**config.mk**
```make
export PLATFORM = ihp-sg13g2
export DESIGN_NAME = lamp_disc_shader
export DESIGN_NICKNAME = d
export VERILOG_FILES = /design/src/rtl/lamp_disc_shader.sv
export SDC_FILE = /design/constraint.sdc
export NUM_CORES = 2
export LEC_CHECK = 0
export BUFFER_PORTS_ARGS = -buffer_cell sg13g2_buf_4
export CAP_MARGIN = 20
export CELL_PAD_IN_SITES_DETAIL_PLACEMENT = 0
export CELL_PAD_IN_SITES_GLOBAL_PLACEMENT = 1
export CORE_MARGIN = 17
export CORE_UTILIZATION = 51
export CTS_BUF_LIST = sg13g2_buf_8 sg13g2_buf_16
export CTS_CLUSTER_DIAMETER = 120
export DETAILED_ROUTE_END_ITERATION = 12
export PLACE_DENSITY_LB_ADDON = 0.12
export SETUP_SLACK_MARGIN = 0.05
export SKIP_LAST_GASP = 1
export SYNTH_ARGS = -nofsm -noshare
export SYNTH_HDL_FRONTEND = slang
export SYNTH_SLANG_ARGS = --single-unit
```
**constraint.sdc**
```tcl
create_clock -name clk_i -period 7.3 [get_ports clk_i]
set_input_delay 0.365 -clock clk_i [delete_from_list [all_inputs] [get_ports clk_i]]
set_output_delay 0.365 -clock clk_i [all_outputs]
set_load 0.02 [all_outputs]
```
**src/rtl/lamp_disc_shader.sv**
```systemverilog
// rtl/lamp_disc_shader.sv - three-stage lamp disc/ring pixel shader with double-buffered geometry and amber blink
module lamp_disc_shader #(
    parameter int             NUM_LAMPS = 3,
    parameter int             X_W       = 8,
    parameter int             Y_W       = 9,
    parameter int             R_W       = 9,
    parameter int             COL_W     = 3,
    parameter int             RING_MODE = 0,
    parameter int             RING_T    = 2,
    parameter int             BLINK_FR  = 30,
    parameter logic [COL_W-1:0] BG_COL  = 3'b000,
    parameter logic [COL_W-1:0] OFF_COL = 3'b000,
    parameter logic [COL_W-1:0] RED_COL = 3'b100,
    parameter logic [COL_W-1:0] AMB_COL = 3'b110,
    parameter logic [COL_W-1:0] GRN_COL = 3'b010,
    localparam int            IDX_W     = (NUM_LAMPS > 1) ? $clog2(NUM_LAMPS) : 1
) (
    input  logic                   clk_i,
    input  logic                   reset_i,
    input  logic                   frame_start_i,
    input  logic                   pix_valid_i,
    input  logic [X_W-1:0]         pix_x_i,
    input  logic [Y_W-1:0]         pix_y_i,
    input  logic [2*NUM_LAMPS-1:0] light_state_i,
    input  logic                   cfg_we_i,
    input  logic [IDX_W-1:0]       cfg_idx_i,
    input  logic [X_W-1:0]         cfg_cx_i,
    input  logic [Y_W-1:0]         cfg_cy_i,
    input  logic [R_W-1:0]         cfg_r_i,
    output logic                   out_valid_o,
    output logic [COL_W-1:0]       out_col_o,
    output logic                   out_hit_o,
    output logic [IDX_W-1:0]       out_idx_o
);
    localparam int M_W   = (X_W > Y_W) ? X_W : Y_W;
    localparam int D_W   = M_W + 2;
    localparam int SQ_W  = 2 * (M_W + 1) + 1;
    localparam int R2_W  = 2 * R_W;
    localparam int C_W   = (SQ_W > R2_W) ? SQ_W : R2_W;
    localparam int CNT_W = (BLINK_FR > 1) ? $clog2(BLINK_FR) : 1;

    logic [X_W-1:0]  sh_cx_q  [NUM_LAMPS];
    logic [X_W-1:0]  sh_cx_d  [NUM_LAMPS];
    logic [Y_W-1:0]  sh_cy_q  [NUM_LAMPS];
    logic [Y_W-1:0]  sh_cy_d  [NUM_LAMPS];
    logic [R_W-1:0]  sh_r_q   [NUM_LAMPS];
    logic [R_W-1:0]  sh_r_d   [NUM_LAMPS];
    logic [R_W-1:0]  rin_d    [NUM_LAMPS];
    logic [X_W-1:0]  act_cx_q [NUM_LAMPS];
    logic [Y_W-1:0]  act_cy_q [NUM_LAMPS];
    logic [R2_W-1:0] r2_q     [NUM_LAMPS];
    logic [R2_W-1:0] ri2_q    [NUM_LAMPS];

    logic signed [D_W-1:0]  dx_d [NUM_LAMPS];
    logic signed [D_W-1:0]  dy_d [NUM_LAMPS];
    logic signed [D_W-1:0]  dx_q [NUM_LAMPS];
    logic signed [D_W-1:0]  dy_q [NUM_LAMPS];
    logic signed [SQ_W-1:0] ex_w [NUM_LAMPS];
    logic signed [SQ_W-1:0] ey_w [NUM_LAMPS];
    logic [SQ_W-1:0]        sq_d [NUM_LAMPS];
    logic [SQ_W-1:0]        sq_q [NUM_LAMPS];

    logic                   valid_s1_q, valid_s2_q;
    logic [2*NUM_LAMPS-1:0] st_s1_q, st_s2_q;
    logic                   ph_s1_q, ph_s2_q;
    logic [CNT_W-1:0]       cnt_q;
    logic                   phase_q;

    logic                   hit_any;
    logic [IDX_W-1:0]       win_idx;
    logic [1:0]             win_st;
    logic [COL_W-1:0]       col_d;

    // A write coinciding with frame_start merges here first so the commit sees it.
    always_comb begin
        for (int i = 0; i < NUM_LAMPS; i++) begin
            sh_cx_d[i] = sh_cx_q[i];
            sh_cy_d[i] = sh_cy_q[i];
            sh_r_d[i]  = sh_r_q[i];
            if (cfg_we_i && (cfg_idx_i == IDX_W'(i))) begin
                sh_cx_d[i] = cfg_cx_i;
                sh_cy_d[i] = cfg_cy_i;
                sh_r_d[i]  = cfg_r_i;
            end
            rin_d[i] = (sh_r_d[i] > R_W'(RING_T)) ? (sh_r_d[i] - R_W'(RING_T)) : '0;
        end
    end

    always_comb begin
        for (int i = 0; i < NUM_LAMPS; i++) begin
            dx_d[i] = $signed({{(D_W-X_W){1'b0}}, pix_x_i}) - $signed({{(D_W-X_W){1'b0}}, act_cx_q[i]});
            dy_d[i] = $signed({{(D_W-Y_W){1'b0}}, pix_y_i}) - $signed({{(D_W-Y_W){1'b0}}, act_cy_q[i]});
            ex_w[i] = SQ_W'(dx_q[i]);
            ey_w[i] = SQ_W'(dy_q[i]);
            sq_d[i] = unsigned'(ex_w[i] * ex_w[i] + ey_w[i] * ey_w[i]);
        end
    end

    // Walk from the top index down so the lowest-index hit overwrites the rest.
    always_comb begin
        hit_any = 1'b0;
        win_idx = '0;
        win_st  = 2'b00;
        for (int i = NUM_LAMPS - 1; i >= 0; i--) begin
            if ((C_W'(sq_q[i]) < C_W'(r2_q[i])) &&
                ((RING_MODE == 0) || (C_W'(sq_q[i]) >= C_W'(ri2_q[i])))) begin
                hit_any = 1'b1;
                win_idx = IDX_W'(i);
                win_st  = st_s2_q[2*i +: 2];
            end
        end
        col_d = BG_COL;
        if (hit_any) begin
            case (win_st)
                2'b00: col_d = OFF_COL;
                2'b01: col_d = RED_COL;
                2'b10: col_d = ph_s2_q ? OFF_COL : AMB_COL;
                2'b11: col_d = GRN_COL;
            endcase
        end
    end

    always_ff @(posedge clk_i or posedge reset_i) begin
        if (reset_i) begin
            for (int i = 0; i < NUM_LAMPS; i++) begin
                sh_cx_q[i]  <= '0;
                sh_cy_q[i]  <= '0;
                sh_r_q[i]   <= '0;
                act_cx_q[i] <= '0;
                act_cy_q[i] <= '0;
                r2_q[i]     <= '0;
                ri2_q[i]    <= '0;
                dx_q[i]     <= '0;
                dy_q[i]     <= '0;
                sq_q[i]     <= '0;
            end
            valid_s1_q  <= 1'b0;
            valid_s2_q  <= 1'b0;
            st_s1_q     <= '0;
            st_s2_q     <= '0;
            ph_s1_q     <= 1'b0;
            ph_s2_q     <= 1'b0;
            cnt_q       <= '0;
            phase_q     <= 1'b0;
            out_valid_o <= 1'b0;
            out_col_o   <= '0;
            out_hit_o   <= 1'b0;
            out_idx_o   <= '0;
        end else begin
            for (int i = 0; i < NUM_LAMPS; i++) begin
                sh_cx_q[i] <= sh_cx_d[i];
                sh_cy_q[i] <= sh_cy_d[i];
                sh_r_q[i]  <= sh_r_d[i];
                if (frame_start_i) begin
                    act_cx_q[i] <= sh_cx_d[i];
                    act_cy_q[i] <= sh_cy_d[i];
                    r2_q[i]     <= R2_W'(sh_r_d[i]) * R2_W'(sh_r_d[i]);
                    ri2_q[i]    <= R2_W'(rin_d[i]) * R2_W'(rin_d[i]);
                end
                dx_q[i] <= dx_d[i];
                dy_q[i] <= dy_d[i];
                sq_q[i] <= sq_d[i];
            end
            if (frame_start_i) begin
                if (cnt_q == CNT_W'(BLINK_FR - 1)) begin
                    cnt_q   <= '0;
                    phase_q <= ~phase_q;
                end else begin
                    cnt_q <= cnt_q + CNT_W'(1);
                end
            end
            valid_s1_q  <= pix_valid_i;
            st_s1_q     <= light_state_i;
            ph_s1_q     <= phase_q;
            valid_s2_q  <= valid_s1_q;
            st_s2_q     <= st_s1_q;
            ph_s2_q     <= ph_s1_q;
            out_valid_o <= valid_s2_q;
            if (valid_s2_q) begin
                out_col_o <= col_d;
                out_hit_o <= hit_any;
                out_idx_o <= win_idx;
            end
        end
    end
endmodule

```
## Yosys cells after proc, flatten, opt, wreduce, memory -nomap -nowiden

Index checks and enable logic that the tools add are counted.

| word-level totals | value |
|---|---|
| flip-flop bits (word level) | 332 |
| bits in latches | 0 |
| bits in writable memories | 0 |
| bits in read-only memories | 0 |
| input bits | 56 |
| output and inout bits | 7 |
| word-level logic and storage cells | 96 |
| memories kept | 0 |

| operators by class | value |
|---|---|
| add/subtract/negate cells | 10 |
| multiply operators | 9 |
| divide/modulo/power cells | 0 |
| $lt $le $gt $ge | 3 |
| equality and inequality tests | 6 |
| shift operators | 0 |
| multiplexer cells | 22 |
| bitwise gates (word level) | 1 |
| reductions and logical operators | 6 |

Operators by type and width:

| operator | number |
|---|---|
| 9-bit by 9-bit multiplier with 18-bit output | 6 |
| 21-bit adder | 3 |
| 21-bit by 18-bit less-than comparator with 1-bit output | 3 |
| 10-bit by 10-bit multiplier with 20-bit output | 3 |
| 9-bit 2-to-1 mux | 6 |
| 9-bit by 9-bit subtractor with 10-bit output | 3 |
| 8-bit by 8-bit subtractor with 9-bit output | 3 |
| 8-bit 2-to-1 mux | 3 |
| 2-bit 2-to-1 mux | 6 |
| 3-bit one-hot mux with 4 select lines | 1 |
| 2-bit equality test (second input constant) | 3 |
| 3-bit 2-to-1 mux | 2 |
| 5-bit by 1-bit adder with 5-bit output (second input constant) | 1 |
| 5-bit equality test (second input constant) | 1 |
| 5-bit 2-to-1 mux | 1 |
| 2-bit by 1-bit equality test with 1-bit output (second input constant) | 2 |
| 2-bit zero test | 2 |
| 1-bit logical AND | 3 |
| 1-bit 2-to-1 mux | 3 |
| 2-bit AND reduction | 1 |
| 1-bit NOT | 1 |

## Logic depth before layout (Yosys ltp)

| depth | value |
|---|---|
| depth after elaboration | 7 |
| gate-level depth with buffers | 28 |
| mapped depth without buffers | 22 |

## Worst setup path after synthesis

OpenSTA, ideal clock, no wires.

| timing | value |
|---|---|
| path type | input to register |
| from | input cfg_idx_i[0] |
| to | register r2_q[15] (netlist bit) |
| library setup time | 0.118 ns |
| arrival time | 3.156 ns |
| data required time | 7.182 ns |
| slack | 4.026 ns |
| stages | 26 |
| path buffers | 5 |
| cell sequence | buf_1 -> nand3b_1 -> buf_1 -> mux2_1 -> buf_2 -> inv_1 -> buf_2 -> nand2_1 -> xor2_1 -> mux2_1 -> a221oi_1 -> o21ai_1 -> and4_1 -> o21ai_1 -> buf_1 -> xnor2_1 -> xor2_1 -> nor2_1 -> a21oi_1 -> a21oi_1 -> o21ai_1 -> o21ai_1 -> nand2b_1 -> a22oi_1 -> xnor2_1 -> mux2_1 |

| on the way | value |
|---|---|
| cells in the longest elaborated chain, start to end | 4 |

Ends and longest elaborated chain:

| what | RTL line | text |
|---|---|---|
| from (decl) | 26 | `input logic [IDX_W-1:0] cfg_idx_i,` |
| 2-bit equality test | 80 | `if (cfg_we_i && (cfg_idx_i == IDX_W'(i))) begin` |
| 1-bit logical AND | 80 |  |
| 9-bit 2-to-1 mux | 80 |  |
| 9-bit by 9-bit multiplier with 18-bit output | 157 | `r2_q[i] <= R2_W'(sh_r_d[i]) * R2_W'(sh_r_d[i]);` |
| to (signal, indexed assignment) | 157 |  |
| to (decl) | 51 | `logic [R2_W-1:0] r2_q [NUM_LAMPS];` |

No other way between the ends.
A chain may end at the register's enable or synchronous reset.

==> flow_summary.ini <==
[setup_path]
crit_path_top_delay_cell = a221oi_1
cp_cell_sequence = buf_1 > buf_1 > buf_1 > nand2_1 > nand2_1 > nand3_1 > xnor2_1 > xnor2_1 > xnor2_1 > xnor2_1 > a21oi_1 > a221oi_1 > a221oi_1 > nor4_1 > o21ai_1 > a21oi_1 > nor2_1 > o21ai_1 > xor2_1 > nor2b_1 > a221oi_1 > xnor2_1
crit_path_end_kind = flop
cp.required_ps = 7450
max_stage_delay_ps = 300
start_kind = flop
crit_fanout = 8
path_buf_inv = 3
crit_type = reg -> reg
worstPathArrival_ps = 4420
cpMostUsedCell = xnor2_1
path_delay_family = compound AO/OA/AOI/OAI gates

[global_routing]
antenna_found_initial = 0
grt_max_degree = 9
grt_pass1_vias = 38600
track_usage_pct = 11.4
grt_pass1_wl_mm = 243
overflow = 0

[die]
die_h_um = 412
dieArea_um2 = 170000
ios = 63
nWellTaps = 0
coreArea_um2 = 141000
initial_core_util_pct = 51.6
die_w_um = 412
row_count = 99

[flow_run]
max_cap_viol_count = 0

[final_layout]
layout-drive-gt1-share_pct = 2.32
area_growth_pct = 1.89
nets = 6050

[worst_hold_path]
hold_class = in -> reg

[clock_network]
cts_tree = done
cts_hold_buf = 0
clk_pin_slew_ps = 30
cts_max_path_buffers = 3
cts_resized = 0
postCtsSetupBuffers = 0
root_buffer = buf_16
cts_sinks = 322
h-tree-depth = 3
numCtsBuffers = 52
clkLatencyLatePin_ps = 290

[synthesis]
synth_xor_area_share_pct = 17.3
yosys_warnings = 1
yosysUniqueCellTypes = 38
synth_compound_area_share_pct = 21.0
ys_seq_area_share_pct = 21.6
synth-simple-area-share_pct = 26.1
synthFlopType = dfrbpq_1
synth.area.mux_share_pct = 4.75
synth.cell_area_um2 = 73000
ys_seq_elements = 322
synth_nets = 6153
netlist_instances = 6097
syn_area_per_cell_um2 = 12.0
synth_comb_area_leader = simple AND/OR/NAND/NOR gates

[placement]
place_hpwl_mm = 125
portBuffers = 61
gp_congestion = 0.490

[drt]
wl_metal3_mm = 72.9
routed_wirelength_mm = 154
route.metal4.wl_mm = 5.00
postRouteAntennaNets = 0
wl_metal2_mm = 76.2
drt-vias-per-instance = 6.54
wl_per_cell_um = 25.7
drt_first_iter_violations = 2226
drc = 0
first_pass_iters = 5
vias = 39300

[sta]
drv_fanout = 0
finalCritPeriodShare_pct = 58.5
rsz0062_at_grt = false
maxSlewHeadroom_pct = 71.7
period_needed_ps = 4270
fin_skew_ps = 12.9
hold_violations = 0
slew_violations = 0
setup_tns_ps = 0
setup_viol = 0
tightest_slew_ps = 709
fmax_ghz = 0.234
whs_ps = 162

[status]
status = complete, no violations
## worst paths after layout
kind                                   from            to  slack, ps  cells past startpoint
max                                 dy_q[0]      sq_q[17]       3030                     22
min                        light_state_i[4]    st_s1_q[4]        160                      1
max reg2reg                         dy_q[0]      sq_q[17]       3030                     22
min reg2reg                         ph_s1_q       ph_s2_q        190                      0
max in group asynchronous           reset_i  act_cy_q[16]       5050                     10
min in group asynchronous           reset_i      r2_q[43]        390                      2
## kinds of logic (layout without fill, tap and decap cells)
family,count (synthesis),in the layout
mux,191,191
buf+inv,886,793
simple gates,2282,2282
compound gates,1546,1546
other cells,1,4
xor+xnor,869,869
flops,322,322
## flip-flops by register name, summed over array words and instances, names as in the netlist, 27 cells and up
signal,count
dx_q,27
sh_r_q,27
sq_q,57
sh_cy_q,27
r2_q,51
act_cy_q,27
dy_q,30
## Yosys cell counts, types with 118 or more instances
cell type  count  area [um2]
a21oi_1      451        4090
xor2_1       253        3670
nand2b_1     209        1900
nor2b_1      143        1300
xnor2_1      616        8940
a22oi_1      183        1990
buf_1        493        3580
mux2_1       190        3450
buf_2        129        1170
nor2_1       540        3920
a21o_1       118        1500
inv_1        216        1180
nor3_1       146        1320
o21ai_1      694        6300
dfrbpq_1     322       15800
nand2_1      673        4880
nand3_1      160        1450
and2_1       131        1190
## cells in the final DEF, fill, tap and decap left out, drive strengths merged
cell	count
tielo	1
dfrbpq	322
a21o	119
nand2	676
or3	27
xnor2	616
mux2	191
and2	131
nand2b	209
or4	8
nor2b	145
nor2	541
nor3	146
nand3b	31
nand3	160
nor4	30
or2	82
o21ai	694
nand4	67
and4	10
inv	223
antennanp	3
xor2	253
a221oi	96
buf	570
a21oi	454
a22oi	183
and3	19
## area by class of cell
cell class / count / area (um2)
clock inverters: 2 / 10.9
diodes: 3 / 16.3
inverters: 221 / 1210
tie cells: 1 / 7.26
flip-flops and latches: 322 / 15800
clock buffers: 62 / 2750
fillers: 8475 / 67000
multi-input cells: 4888 / 50500
repair buffers: 508 / 4130
## metal layers
| layer | vias up | track usage, % | part of all wire, % |
|---|---|---|---|
| Metal1 | 20400 | - | - |
| Metal2 | 17900 | 26.5 | 49 |
| Metal3 | 941 | 19.6 | 47 |
| Metal4 | 11 | 0.115 | 3.2 |
| Metal5 | - | 0 | 0.066 |
## worst register-to-register path: cells and delay by family, from the launching register on
family | cells | stage delay [ps]
flip-flops | 1 | 270
XOR/XNOR | 6 | 1030
buffers and inverters | 3 | 670
AO/OA/AOI/OAI | 7 | 1260
AND/OR/NAND/NOR | 6 | 920
## stage by stage
| stage | util [%] | setup slack [ps] | instances | cell area (um2) |
|---|---|---|---|---|
| 6_report | 52.6 | 3030 | 6007 | 74400 |
| 5_1_grt | 52.6 | 2610 | 6004 | 74400 |
| 4_1_cts | 52.6 | 3030 | 6004 | 74400 |
| 3_5_place_dp | 50.7 | 3080 | 5940 | 71600 |
| 3_3_place_gp | 50.7 | 3190 | 5940 | 71600 |
| 2_1_floorplan | - | 1300 | 6097 | 73000 |
Power is not shown: default switching activity piles up to over one toggle a cycle in this logic, so the estimate is an artifact.
